### src/rtl/ram_4port_initiator.sv
// Four-client request initiator for the 1024x8 four-port RAM; same-address writes are arbitrated before issue.
// Latency: accept at edge N -> RAM-side regs in cycle N+1 -> read response pulse in cycle N+2.
// Backpressure: only a write that loses same-address arbitration sees ready low; reads are always ready. Macro: RR_PRIORITY_EN.
module ram_4port_initiator #(
    parameter int ADDR_W = 10,
    parameter int DATA_W = 8
) (
    input  logic              clk,
    input  logic              rst_n,

    input  logic              a_req_valid,
    output logic              a_req_ready,
    input  logic              a_req_wr,
    input  logic [ADDR_W-1:0] a_req_addr,
    input  logic [DATA_W-1:0] a_req_wdata,
    output logic              a_rsp_valid,
    output logic [DATA_W-1:0] a_rsp_rdata,

    input  logic              b_req_valid,
    output logic              b_req_ready,
    input  logic              b_req_wr,
    input  logic [ADDR_W-1:0] b_req_addr,
    input  logic [DATA_W-1:0] b_req_wdata,
    output logic              b_rsp_valid,
    output logic [DATA_W-1:0] b_rsp_rdata,

    input  logic              c_req_valid,
    output logic              c_req_ready,
    input  logic              c_req_wr,
    input  logic [ADDR_W-1:0] c_req_addr,
    input  logic [DATA_W-1:0] c_req_wdata,
    output logic              c_rsp_valid,
    output logic [DATA_W-1:0] c_rsp_rdata,

    input  logic              d_req_valid,
    output logic              d_req_ready,
    input  logic              d_req_wr,
    input  logic [ADDR_W-1:0] d_req_addr,
    input  logic [DATA_W-1:0] d_req_wdata,
    output logic              d_rsp_valid,
    output logic [DATA_W-1:0] d_rsp_rdata,

    output logic              cs_a,
    output logic              wr_a,
    output logic [ADDR_W-1:0] addr_a,
    output logic [DATA_W-1:0] data_in_a,
    input  logic [DATA_W-1:0] data_out_a,

    output logic              cs_b,
    output logic              wr_b,
    output logic [ADDR_W-1:0] addr_b,
    output logic [DATA_W-1:0] data_in_b,
    input  logic [DATA_W-1:0] data_out_b,

    output logic              cs_c,
    output logic              wr_c,
    output logic [ADDR_W-1:0] addr_c,
    output logic [DATA_W-1:0] data_in_c,
    input  logic [DATA_W-1:0] data_out_c,

    output logic              cs_d,
    output logic              wr_d,
    output logic [ADDR_W-1:0] addr_d,
    output logic [DATA_W-1:0] data_in_d,
    input  logic [DATA_W-1:0] data_out_d,

    input  logic              conflict,
    output logic              err_conflict
);

    logic [3:0]        req_vld;
    logic [3:0]        req_wr;
    logic [3:0]        wr_vld;
    logic [3:0]        req_rdy;
    logic [3:0]        acc;
    logic [ADDR_W-1:0] req_addr [4];
    logic [DATA_W-1:0] req_wdat [4];
    logic [1:0]        rank     [4];

    logic [3:0]        cs_q;
    logic [3:0]        wr_q;
    logic [ADDR_W-1:0] addr_q   [4];
    logic [DATA_W-1:0] din_q    [4];
    logic [3:0]        rd_pend;
    logic [3:0]        rd_pend_q;
    logic              err_q;

    assign req_vld = {d_req_valid, c_req_valid, b_req_valid, a_req_valid};
    assign req_wr  = {d_req_wr, c_req_wr, b_req_wr, a_req_wr};
    assign req_addr[0] = a_req_addr;
    assign req_addr[1] = b_req_addr;
    assign req_addr[2] = c_req_addr;
    assign req_addr[3] = d_req_addr;
    assign req_wdat[0] = a_req_wdata;
    assign req_wdat[1] = b_req_wdata;
    assign req_wdat[2] = c_req_wdata;
    assign req_wdat[3] = d_req_wdata;

    assign wr_vld = req_vld & req_wr;
    assign acc    = req_vld & req_rdy;

`ifdef RR_PRIORITY_EN
    logic [1:0] ptr;

    // Rank 0 is the winner; the port at ptr holds rank 0 and the rest follow in ring order.
    always_comb begin
        for (int i = 0; i < 4; i++) begin
            rank[i] = 2'(i) - ptr;
        end
    end

    always_ff @(posedge clk or negedge rst_n) begin
        if (!rst_n) begin
            ptr <= 2'd0;
        end else if (|(wr_vld & ~req_rdy)) begin
            ptr <= ptr + 2'd1;
        end
    end
`else
    always_comb begin
        for (int i = 0; i < 4; i++) begin
            rank[i] = 2'(i);
        end
    end
`endif

    // A write yields to any better-ranked write to the same address; reads never yield.
    always_comb begin
        req_rdy = 4'hF;
        for (int i = 0; i < 4; i++) begin
            for (int j = 0; j < 4; j++) begin
                if (i != j && wr_vld[i] && wr_vld[j] &&
                    req_addr[i] == req_addr[j] && rank[j] < rank[i]) begin
                    req_rdy[i] = 1'b0;
                end
            end
        end
    end

    always_ff @(posedge clk or negedge rst_n) begin
        if (!rst_n) begin
            cs_q      <= '0;
            wr_q      <= '0;
            rd_pend   <= '0;
            rd_pend_q <= '0;
            err_q     <= 1'b0;
            for (int i = 0; i < 4; i++) begin
                addr_q[i] <= '0;
                din_q[i]  <= '0;
            end
        end else begin
            cs_q      <= acc;
            wr_q      <= acc & req_wr;
            rd_pend   <= acc & ~req_wr;
            rd_pend_q <= rd_pend;
            if (conflict) begin
                err_q <= 1'b1;
            end
            for (int i = 0; i < 4; i++) begin
                if (acc[i]) begin
                    addr_q[i] <= req_addr[i];
                    din_q[i]  <= req_wdat[i];
                end
            end
        end
    end

    assign a_req_ready = req_rdy[0];
    assign b_req_ready = req_rdy[1];
    assign c_req_ready = req_rdy[2];
    assign d_req_ready = req_rdy[3];

    assign a_rsp_valid = rd_pend_q[0];
    assign b_rsp_valid = rd_pend_q[1];
    assign c_rsp_valid = rd_pend_q[2];
    assign d_rsp_valid = rd_pend_q[3];
    assign a_rsp_rdata = data_out_a;
    assign b_rsp_rdata = data_out_b;
    assign c_rsp_rdata = data_out_c;
    assign d_rsp_rdata = data_out_d;

    assign cs_a = cs_q[0];
    assign cs_b = cs_q[1];
    assign cs_c = cs_q[2];
    assign cs_d = cs_q[3];
    assign wr_a = wr_q[0];
    assign wr_b = wr_q[1];
    assign wr_c = wr_q[2];
    assign wr_d = wr_q[3];
    assign addr_a = addr_q[0];
    assign addr_b = addr_q[1];
    assign addr_c = addr_q[2];
    assign addr_d = addr_q[3];
    assign data_in_a = din_q[0];
    assign data_in_b = din_q[1];
    assign data_in_c = din_q[2];
    assign data_in_d = din_q[3];

    assign err_conflict = err_q;

endmodule

### config.mk
export PLATFORM = asap7
export DESIGN_NAME = ram_4port_initiator
export DESIGN_NICKNAME = d
export VERILOG_FILES = /design/src/rtl/ram_4port_initiator.sv
export SDC_FILE = /design/constraint.sdc
export NUM_CORES = 1
export LEC_CHECK = 0
export ABC_AREA = 0
export BUFFER_PORTS_ARGS = -buffer_cell BUFx2_ASAP7_75t_R
export CAP_MARGIN = 20
export CORE_ASPECT_RATIO = 0.5
export CORE_UTILIZATION = 51
export CORNER = TC
export CTS_BUF_LIST = BUFx4_ASAP7_75t_R
export DETAILED_ROUTE_END_ITERATION = 8
export GPL_TIMING_DRIVEN = 0
export PLACE_DENSITY = 0.84
export REMOVE_ABC_BUFFERS = 1
export SKIP_CTS_REPAIR_TIMING = 1
export SYNTH_ARGS = -nofsm -noshare
export SYNTH_HDL_FRONTEND = slang
export SYNTH_SLANG_ARGS = --single-unit
export TNS_END_PERCENT = 50
### constraint.sdc
# times in ps, capacitances in fF
create_clock -name clk -period 300 [get_ports clk]
set_input_delay 45 -clock clk [delete_from_list [all_inputs] [get_ports clk]]
set_output_delay 45 -clock clk [all_outputs]
set_load 0.5 [all_outputs]
==> run summary, run 1 <==
outcome = complete, no violations
Worst Tran Pin Value = 98.84 ps
area growth from synthesis to layout = 27.94%
Yosys warning total = 1
die height = 10.25 µm
vias per cell = 6.312
FMAX = 3437 MHz
violation count after the first detailed-route iteration = 158
power density normalized to cell area = 7958 nW/µm²
Clock Tree Buf Depth = 2
combined area of all synthesized cells = 69.45 µm²
count of pins over their slew limit = 0
most used routing layer = M2
Worst Path Max Fanout = 40
Final Hold Vio Count = 0
via count = 5163
DRC viols = 0
TritonCTS clock tree = built
num rows = 30
critical path type = in -> out
largest net degree at the start of global routing = 41
required time worst endpoint = 255 ps
initial standard-cell utilization of the core = 0.5205
Post-layout nets = 868
All-Layer GR Usage = 0.1073
Avg Cell Area, Syn = 0.1438 µm²
Worst-Skew Late Latency = 65 ps
RSZ-0062 raised after global routing = false
share of Yosys cell area claimed by the top area cell type = 0.4858
overflow left after global routing = 0
cell type with the highest aggregate area in the netlist = DFFASRHQNx1
gate count of the mapped netlist = 483
number of clock sinks seen by CTS = 89
part of the Yosys area used for sequential elements = 0.4858
placed wire-length estimate = 1324 µm
average wire per standard cell = 2.081 µm
clock tree root driver cell = BUFx4
Top Ports = 236
skew final = 3.033 ps
antenna violation net count after detailed routing = 0
number of levels the H-tree was split into = 3
Register-to-Register Path Depth = 3
proportion of layout cells with a drive suffix above 1 = 0.4578
main area contributors after synthesis = DFFASRHQNx1, XNOR2x2, AO21x1
full die area = 189.7 µm²
horizontal die dimension = 18.50 µm
fraction of M2 tracks used by global routing = 0.2120
number of max-cap violations = 0
core footprint = 133.4 µm²
critical path arrival = 246 ps
Synth cell types = 28
n_diodes = 0
final worst-path cycle share = 0.9699
slew margin rel. = 0.6911
startpoint types = input pin
synthesized flop and latch total = 89
vias in the first global route = 5011
worst-case vdd ir drop = 0.002697 V
count of buffers from port buffering = 170
worst min path class = in -> async
wire length after detailed routing = 1702 µm
first-pass iteration count of the detailed router = 3
WHS = 2.027 ps
M3 routing resource usage after global routing = 0.1894
Clk pin slew, worst setup/hold paths = 28 ps
total chip power = 0.7071 mW
CP endpoint kind = output port
final setup vio count = 0
global-route track usage on M4 = 0.04516
clock buffers created by TritonCTS = 9
final critical path time including I/O delays and setup = 291.0 ps
final estimated routing congestion in global placement = 0.5526
Static Leak = 58.07 nW
wire length of the first global-routing pass = 2502 µm
## worst max-delay path, cell delays in order
cell      delay, ps
BUFx5            41
AND4x1           43
AND4x1           39
AND3x1           31
AOI211x1         15
BUFx2            26
## metrics by stage
step | setup WS, ps | utilization | area [µm²] | cells | setup TNS, ps
after CTS | -51.48 | 0.6424 | 85.70 | 776 | -1517
after detailed placement | -121.1 | 0.6313 | 84.21 | 760 | -5433
final | 9.016 | 0.6660 | 88.85 | 818 | 0
after global routing | 3.720 | 0.6660 | 88.85 | 818 | 0
after global placement | -235.9 | 0.6231 | 83.12 | 755 | -8028
after floorplan | -102.6 | - | 68.98 | 525 | -2016
## power breakdown
| group | internal (mW) | switching, mW | total (mW) | leakage (nW) |
|---|---|---|---|---|
| Sequential | 0.301 | 0.0139 | 0.315 | 15.4 |
| Combinational | 0.113 | 0.0899 | 0.203 | 41.0 |
| Clock | 0.0645 | 0.124 | 0.189 | 1.71 |
## synthesized netlist by cell type, drive strengths merged
cell / number
OR2: 2
AND5: 2
AO211: 1
NAND2: 3
AOI211: 2
TIEHI: 1
AND4: 17
AOI21: 1
AO21: 70
XNOR2: 57
AOI22: 1
INV: 101
AO31: 1
DFFASRHQN: 89
AND3: 7
OA21: 3
OA211: 4
BUF: 47
NOR2: 37
AND2: 37
## sequential cells by signal, indices dropped and copies added, names as in the netlist
signal and cells:
addr_a 10, addr_b 10, addr_c 10, addr_d 10
cs_q 4, data_in_a 8, data_in_b 8, data_in_c 8
data_in_d 8, err_conflict 1, rd_pend 4, rd_pend_q 4
wr_q 4
## logic make-up after synthesis
logic type,after synthesis,share of synthesized area
simple gates,105,0.1367
other cells,1,0.0006299
flops,89,0.4858
compound gates,83,0.1165
xor+xnor,57,0.1321
buf+inv,148,0.1283
## path summary, 6_finish.rpt
kind                        startpoint           end  slack, ps
setup / recovery           a_req_valid   d_req_ready          9
hold / removal                   rst_n  data_in_b[1]          2
setup reg to reg             addr_b[1]     addr_b[1]        173
hold reg to reg             rd_pend[3]  rd_pend_q[3]         43
max in group asynchronous        rst_n     addr_d[7]        237
min in group clk              a_req_wr       wr_q[0]          3
## metal layers
| metal | vias up | wire length (µm) | share of wire |
|---|---|---|---|
| M7 | - | 0 | 0 |
| M6 | 4 | 73 | 0.043 |
| M5 | 40 | 195 | 0.11 |
| M4 | 201 | 220 | 0.13 |
| M3 | 436 | 706 | 0.41 |
| M2 | 2594 | 504 | 0.30 |
| M1 | 1888 | - | - |
## final cells by class
| type | instances | area [µm²] |
|---|---|---|
| inverters | 101 | 4.549 |
| flip-flops and latches | 89 | 33.74 |
| fillers | 703 | 44.56 |
| clock inverters | 7 | 0.5686 |
| repair buffers | 217 | 16.62 |
| multi-input cells | 245 | 26.77 |
| clock buffers | 9 | 0.9185 |
| well taps | 60 | 1.750 |
| tie cells | 90 | 3.937 |
## layout by cell type, fill, tap and decap left out, types with 2 or more instances in the layout
cell type / n
BUFx16f: 2
BUFx3: 3
BUFx2: 208
AO21x1: 61
BUFx6f: 3
AND3x1: 7
DFFASRHQNx1: 89
TIEHIx1: 90
AND2x2: 37
INVx3: 2
INVx6: 2
AND5x1: 2
AO21x2: 9
OR2x2: 2
AND4x1: 17
OA211x2: 4
XNOR2x2: 55
INVx1: 99
INVx2: 3
NOR2x1: 37
OA21x2: 3
AOI211x1: 2
BUFx4: 9
XNOR2x1: 2
NAND2x1: 3
Power figures use the tool's default switching activity.
==> run 2: changes to the inputs <==
--- a/config.mk
+++ b/config.mk
@@ -9,12 +9,12 @@
 export BUFFER_PORTS_ARGS = -buffer_cell BUFx2_ASAP7_75t_R
 export CAP_MARGIN = 20
 export CORE_ASPECT_RATIO = 0.5
-export CORE_UTILIZATION = 51
+export CORE_UTILIZATION = 55
 export CORNER = TC
 export CTS_BUF_LIST = BUFx4_ASAP7_75t_R
 export DETAILED_ROUTE_END_ITERATION = 8
 export GPL_TIMING_DRIVEN = 0
-export PLACE_DENSITY = 0.84
+export PLACE_DENSITY = 0.9
 export REMOVE_ABC_BUFFERS = 1
 export SKIP_CTS_REPAIR_TIMING = 1
 export SYNTH_ARGS = -nofsm -noshare
==> constraint.sdc (replaced) <==
# times in ps, capacitances in fF
create_clock -name clk -period 340 [get_ports clk]
set_input_delay 51 -clock clk [delete_from_list [all_inputs] [get_ports clk]]
set_output_delay 51 -clock clk [all_outputs]
set_load 0.5 [all_outputs]
==> run summary, run 2 (synthesis gave the netlist of run 1 again) <==
buffering stage count on the worst path with inverters included = 2 (unchanged)
placed inst area = 84.27 µm² (about the same)
delay contributed by the slowest stage of the critical path = 56 ps (+13 ps)
TritonCTS clock tree = built
Register-to-Register Path Depth = 3 (unchanged)
most common cell after layout, fill and taps aside = BUFx2
worst-path cell chain = BUFx3 -> AND4x1 -> AND4x1 -> AND3x1 -> AOI211x1 -> BUFx2
violation count after the first detailed-route iteration = 110 (-30%)
endpoint of the lowest-slack register-to-register path = addr_b[6]
NetSw = 0.1994 mW (-13%)
placed wire-length estimate = 1330 µm (+0.48%)
outcome = complete, no violations
largest net degree at the start of global routing = 43 (+4.9%)
proportion of power drawn by combinational gates = 0.284 (-0.003)
initial standard-cell utilization of the core = 0.5606 (+0.04001)
vias in the first global route = 4960 (-1.0%)
amount of wire on M4 after detailed routing = 193 µm (-12%)
skew final = 2.630 ps (-0.4037 ps)
CP max-delay cell = BUFx3
final worst-path cycle share = 0.9342
wire length of the first global-routing pass = 2540 µm (+1.5%)
count of buffers from port buffering = 170 (unchanged)
most frequent cells in the layout = BUFx2, INVx1, TIEHIx1
num rows = 29 (-3.3%)
end of the critical path = d_req_ready
number of levels the H-tree was split into = 3 (unchanged)
Worst Path Max Fanout = 40 (unchanged)
slew margin rel. = 0.5750 (-0.1161)
most frequent cell on the critical path = AND4x1
count of pins over their slew limit = 0 (unchanged)
Clk pin slew, worst setup/hold paths = 28 ps (about the same)
worst reg2reg setup slack = 211 ps (+38 ps)
share of power burned in the clock network = 0.273 (+0.006)
Final Hold Vio Count = 0 (unchanged)
via count = 5179 (+0.31%)
number of clock sinks seen by CTS = 89 (unchanged)
All-Layer GR Usage = 0.1152 (+0.007899)
setup slack after layout = 22.36 ps (+13.35 ps)
power density normalized to cell area = 7122 nW/µm² (-11%)
worst min path class = in -> reg
Worst Tran Pin Value = 136.0 ps (+37.17 ps)
number of fillers in the final layout = 626 (-11%)
Worst-Skew Late Latency = 64 ps (about the same)
n_diodes = 0 (unchanged)
die height = 9.946 µm (-3.0%)
sw frac = 0.3170 (-0.005576)
FMAX = 3148 MHz
critical path arrival = 267 ps (+21 ps)
proportion of layout cells with a drive suffix above 1 = 0.4507 (-0.007117)
DRC viols = 0 (unchanged)
core footprint = 123.9 µm² (-7.1%)
final critical path time including I/O delays and setup = 317.6 ps
Clock Tree Buf Depth = 2 (unchanged)
worst reg2reg path startpoint = addr_b[6]
Post-layout nets = 860 (-0.92%)
final cell count without fillers = 808 (-1.2%)
final estimated routing congestion in global placement = 0.5701 (+3.2%)
average wire per standard cell = 2.125 µm (+2.1%)
full die area = 177.9 µm² (-6.2%)
M2 wire length = 514 µm (+2.0%)
number of cells in the design after placement = 758 (-0.26%)
CP endpoint kind = output port
M3 Routed Length = 763 µm (+8.1%)
RSZ-0062 raised after global routing = false
number of max-cap violations = 0 (unchanged)
clock buffers created by TritonCTS = 9 (unchanged)
first-pass iteration count of the detailed router = 4 (+1)
post-route cell area = 88.31 µm² (-0.61%)
clock tree root driver cell = BUFx4
overflow left after global routing = 0 (unchanged)
internal power = 0.4295 mW (-10%)
Top Ports = 236 (unchanged)
family with the most delay on the worst path = simple AND/OR/NAND/NOR gates
wire length after detailed routing = 1717 µm (+0.88%)
antenna violation net count after detailed routing = 0 (unchanged)
final setup vio count = 0 (unchanged)
area growth from synthesis to layout = 27.17%
vias per cell = 6.410 (+1.6%)
required time worst endpoint = 289 ps (+34 ps)
WHS = 3.267 ps (+1.240 ps)
setup slack after placement = -91.86 ps (+29.23 ps)
worst-case vdd ir drop = 0.002686 V (-0.41%)
critical path type = in -> out
startpoint types = input pin
count of cell instances traversed by the critical path = 6 (unchanged)
horizontal die dimension = 17.89 µm (-3.3%)
worst setup path startpoint = a_req_valid
Static Leak = 57.67 nW (-0.69%)
total chip power = 0.6289 mW (-11%)
Sequential Power Share = 0.443 (-0.003)
## run 2: cell count changes in the layout (fill, tap and decap cells not counted), sizes merged
cell and delta:
INV -2, BUF -6
## run 2: worst min path at each step
stage                   start           end  slack (ps)  cells after the start
3_3_place_gp       rd_pend[1]  rd_pend_q[1]          47                      1
6_report       b_req_wdata[6]  data_in_b[6]           3                      2
4_1_cts                 rst_n  data_in_b[7]         -22                      1
2_1_floorplan           rst_n     addr_a[0]          30                      0
3_5_place_dp       rd_pend[2]  rd_pend_q[2]          47                      1
5_1_grt        b_req_wdata[6]  data_in_b[6]        -0.1                      2
## run 2: routing by layer
metal | track usage | share of wire | up-vias
M1 | - | - | 1874
M2 | 0.2209 | 0.30 | 2698
M3 | 0.2137 | 0.44 | 376
M4 | 0.05003 | 0.11 | 193
M5 | 0.06103 | 0.10 | 32
M6 | 0.04407 | 0.040 | 6
M7 | 0 | 0 | -
## run 2: final cells by class
type / count / area (µm²) / area share
Inverter: 101 / 4.549 / 0.05151
Clock inverter: 5 / 0.3937 / 0.004458
Sequential cell: 89 / 33.74 / 0.3820
Tie cell: 90 / 3.937 / 0.04458
Tap cell: 58 / 1.691 / 0.01915
Timing Repair Buffer: 209 / 16.13 / 0.1826
Multi-Input combinational cell: 245 / 26.75 / 0.3030
Clock buffer: 11 / 1.123 / 0.01271
## run 2: stage by stage
step                utilization  TNS, ps
finish                   0.7128        0
global route             0.7128        0
CTS                      0.6925   -119.4
detailed placement       0.6802    -3344
global placement         0.6705    -5982
floorplan                     -    -1336
## run 2: power by group through the flow
stage / combinational (mW) / clock (mW) / sequential [mW]
2_1_floorplan: 0.0949 / 0 / 0.284
3_3_place_gp: 0.165 / 0 / 0.285
3_5_place_dp: 0.171 / 0 / 0.286
4_1_cts: 0.172 / 0.175 / 0.279
5_1_grt: 0.187 / 0.183 / 0.280
6_report: 0.179 / 0.172 / 0.278
==> run 3: changes to the inputs <==
--- a/config.mk
+++ b/config.mk
@@ -9,12 +9,13 @@
 export BUFFER_PORTS_ARGS = -buffer_cell BUFx2_ASAP7_75t_R
 export CAP_MARGIN = 20
 export CORE_ASPECT_RATIO = 0.5
-export CORE_UTILIZATION = 55
+export CORE_UTILIZATION = 53
 export CORNER = TC
-export CTS_BUF_LIST = BUFx4_ASAP7_75t_R
+export CTS_BUF_LIST = BUFx16f_ASAP7_75t_R
 export DETAILED_ROUTE_END_ITERATION = 8
 export GPL_TIMING_DRIVEN = 0
-export PLACE_DENSITY = 0.9
+export MAX_ROUTING_LAYER = M5
+export PLACE_DENSITY = 0.87
 export REMOVE_ABC_BUFFERS = 1
 export SKIP_CTS_REPAIR_TIMING = 1
 export SYNTH_ARGS = -nofsm -noshare
==> run summary, run 3 (synthesis gave the netlist of run 1 again) <==
WHS = 6.729 ps (+3.462 ps)
TritonCTS clock tree = built
clock buffers created by TritonCTS = 9 (unchanged)
Worst Tran Pin Value = 101.3 ps (-34.70 ps)
number of levels the H-tree was split into = 3 (unchanged)
largest net degree at the start of global routing = 41 (-4.7%)
Worst-Skew Late Latency = 48 ps (-15 ps)
area growth from synthesis to layout = 26.45%
core footprint = 126.4 µm² (+2.0%)
RSZ-0062 raised after global routing = false
wire length of the first global-routing pass = 2476 µm (-2.5%)
number of clock sinks seen by CTS = 89 (unchanged)
average wire per standard cell = 2.157 µm (+1.5%)
vias in the first global route = 4864 (-1.9%)
family with the most delay on the worst path = buffers and inverters
placed wire-length estimate = 1302 µm (-2.1%)
startpoint types = input pin
Worst Path Max Fanout = 40 (unchanged)
overflow left after global routing = 0 (unchanged)
setup slack after layout = 10.08 ps (-12.28 ps)
amount of wire on M4 after detailed routing = 245 µm (+27%)
CP max-delay cell = AOI211x1
most frequent cell on the critical path = BUFx6f
antenna violation net count after detailed routing = 0 (unchanged)
via count = 4991 (-3.6%)
count of pins over their slew limit = 0 (unchanged)
most common cell after layout, fill and taps aside = BUFx2
skew final = 3.197 ps (+0.5670 ps)
die height = 10.09 µm (+1.5%)
worst min path class = in -> async
most frequent cells in the layout = BUFx2, INVx1, TIEHIx1
delay contributed by the slowest stage of the critical path = 50 ps (-5 ps)
CP endpoint kind = flop
worst-case vdd ir drop = 0.004730 V (+76%)
M2 wire length = 529 µm (+2.9%)
Final Hold Vio Count = 0 (unchanged)
Top Ports = 236 (unchanged)
horizontal die dimension = 18.19 µm (+1.7%)
power density normalized to cell area = 8849 nW/µm² (+24%)
worst reg2reg path startpoint = addr_b[8]
number of max-cap violations = 0 (unchanged)
buffering stage count on the worst path with inverters included = 3 (+1)
worst setup path startpoint = a_req_valid
full die area = 183.6 µm² (+3.2%)
total chip power = 0.7770 mW (+24%)
Static Leak = 58.84 nW (+2.0%)
Clk pin slew, worst setup/hold paths = 12 ps (-16 ps)
vias per cell = 6.440 (+0.47%)
num rows = 29 (unchanged)
wire length after detailed routing = 1672 µm (-2.6%)
initial standard-cell utilization of the core = 0.5493 (-0.01125)
final worst-path cycle share = 0.9703 (+0.03612)
slew margin rel. = 0.6834 (+0.1084)
end-of-flow core utilization = 0.6946 (-0.01823)
setup slack after placement = -73.27 ps (+18.59 ps)
count of buffers from port buffering = 170 (unchanged)
n_diodes = 0 (unchanged)
final critical path time including I/O delays and setup = 329.9 ps (+12.28 ps)
critical path type = in -> reg
final setup vio count = 0 (unchanged)
proportion of layout cells with a drive suffix above 1 = 0.4268 (-0.02389)
violation count after the first detailed-route iteration = 122 (+11%)
worst-path cell chain = BUFx4 -> AND2x2 -> AND3x1 -> AND4x1 -> AOI211x1 -> BUFx6f -> BUFx6f -> NOR2x1 -> AO21x1
required time worst endpoint = 367 ps (+78 ps)
M3 Routed Length = 717 µm (-6.0%)
clock tree root driver cell = BUFx16f
final estimated routing congestion in global placement = 0.5845 (+2.5%)
FMAX = 3031 MHz (-3.7%)
outcome = complete, no violations
critical path arrival = 357 ps (+90 ps)
first-pass iteration count of the detailed router = 4 (unchanged)
DRC viols = 0 (unchanged)
Post-layout nets = 827 (-3.8%)
number of fillers in the final layout = 659 (+5.3%)
Clock Tree Buf Depth = 2 (unchanged)
All-Layer GR Usage = 0.1433 (+0.02809)
## run 3: cell count changes in the layout (fill, tap and decap cells not counted), sizes merged
cell,change
BUF,-35
INV,+2
## run 3: worst paths after layout
path	endpoint	slack [ps]	cells past startpoint
worst max register to register	addr_b[8]	216	3
worst min register to register	rd_pend_q[3]	45	1
max in group asynchronous	data_in_a[7]	264	2
worst min-delay path	wr_q[2]	7	1
min in group clk	rd_pend[3]	19	2
worst max-delay path	data_in_c[1]	10	9
## run 3: routing by layer
layer,vias to the layer above,GRT usage,part of all wire
M2,2578,0.2241,0.32
M6,0,-,0
M4,211,0.06499,0.15
M5,0,0.06129,0.11
M7,-,-,0
M1,1810,-,-
M3,392,0.1987,0.43
## run 3: where the power goes
group | total, mW | internal (mW) | leakage (nW) | switching, mW
sequential | 0.281 | 0.269 | 15.4 | 0.0124
clock | 0.324 | 0.191 | 5.27 | 0.133
combinational | 0.171 | 0.0938 | 38.2 | 0.0776
total | 0.777 | 0.554 | 58.8 | 0.223
## run 3: worst reg2reg max path: stages, from the launching register on
cell	delay (ps)
DFFASRHQNx1	56
INVx1	15
AND2x2	21
AO21x1	16
## run 3: final cells by class
cell class                 instances  area (µm²)  area share
sequential                        89       33.74      0.3842
clock buffer                       9       2.887     0.03287
tap                               58       1.691     0.01926
clock inverter                     7      0.5832    0.006641
inverter                         101       4.549     0.05180
tie                               90       3.937     0.04483
multi-input combinational        245       26.77      0.3048
timing repair buffer             176       13.66      0.1556
## run 3: through the flow
stage	setup TNS [ps]	cells	cell area, µm²
floorplan	-1336	525	68.98
global placement	-6052	753	83.06
detailed placement	-3154	759	84.30
CTS	-645.2	775	87.77
global route	0	775	87.82
finish	0	775	87.82
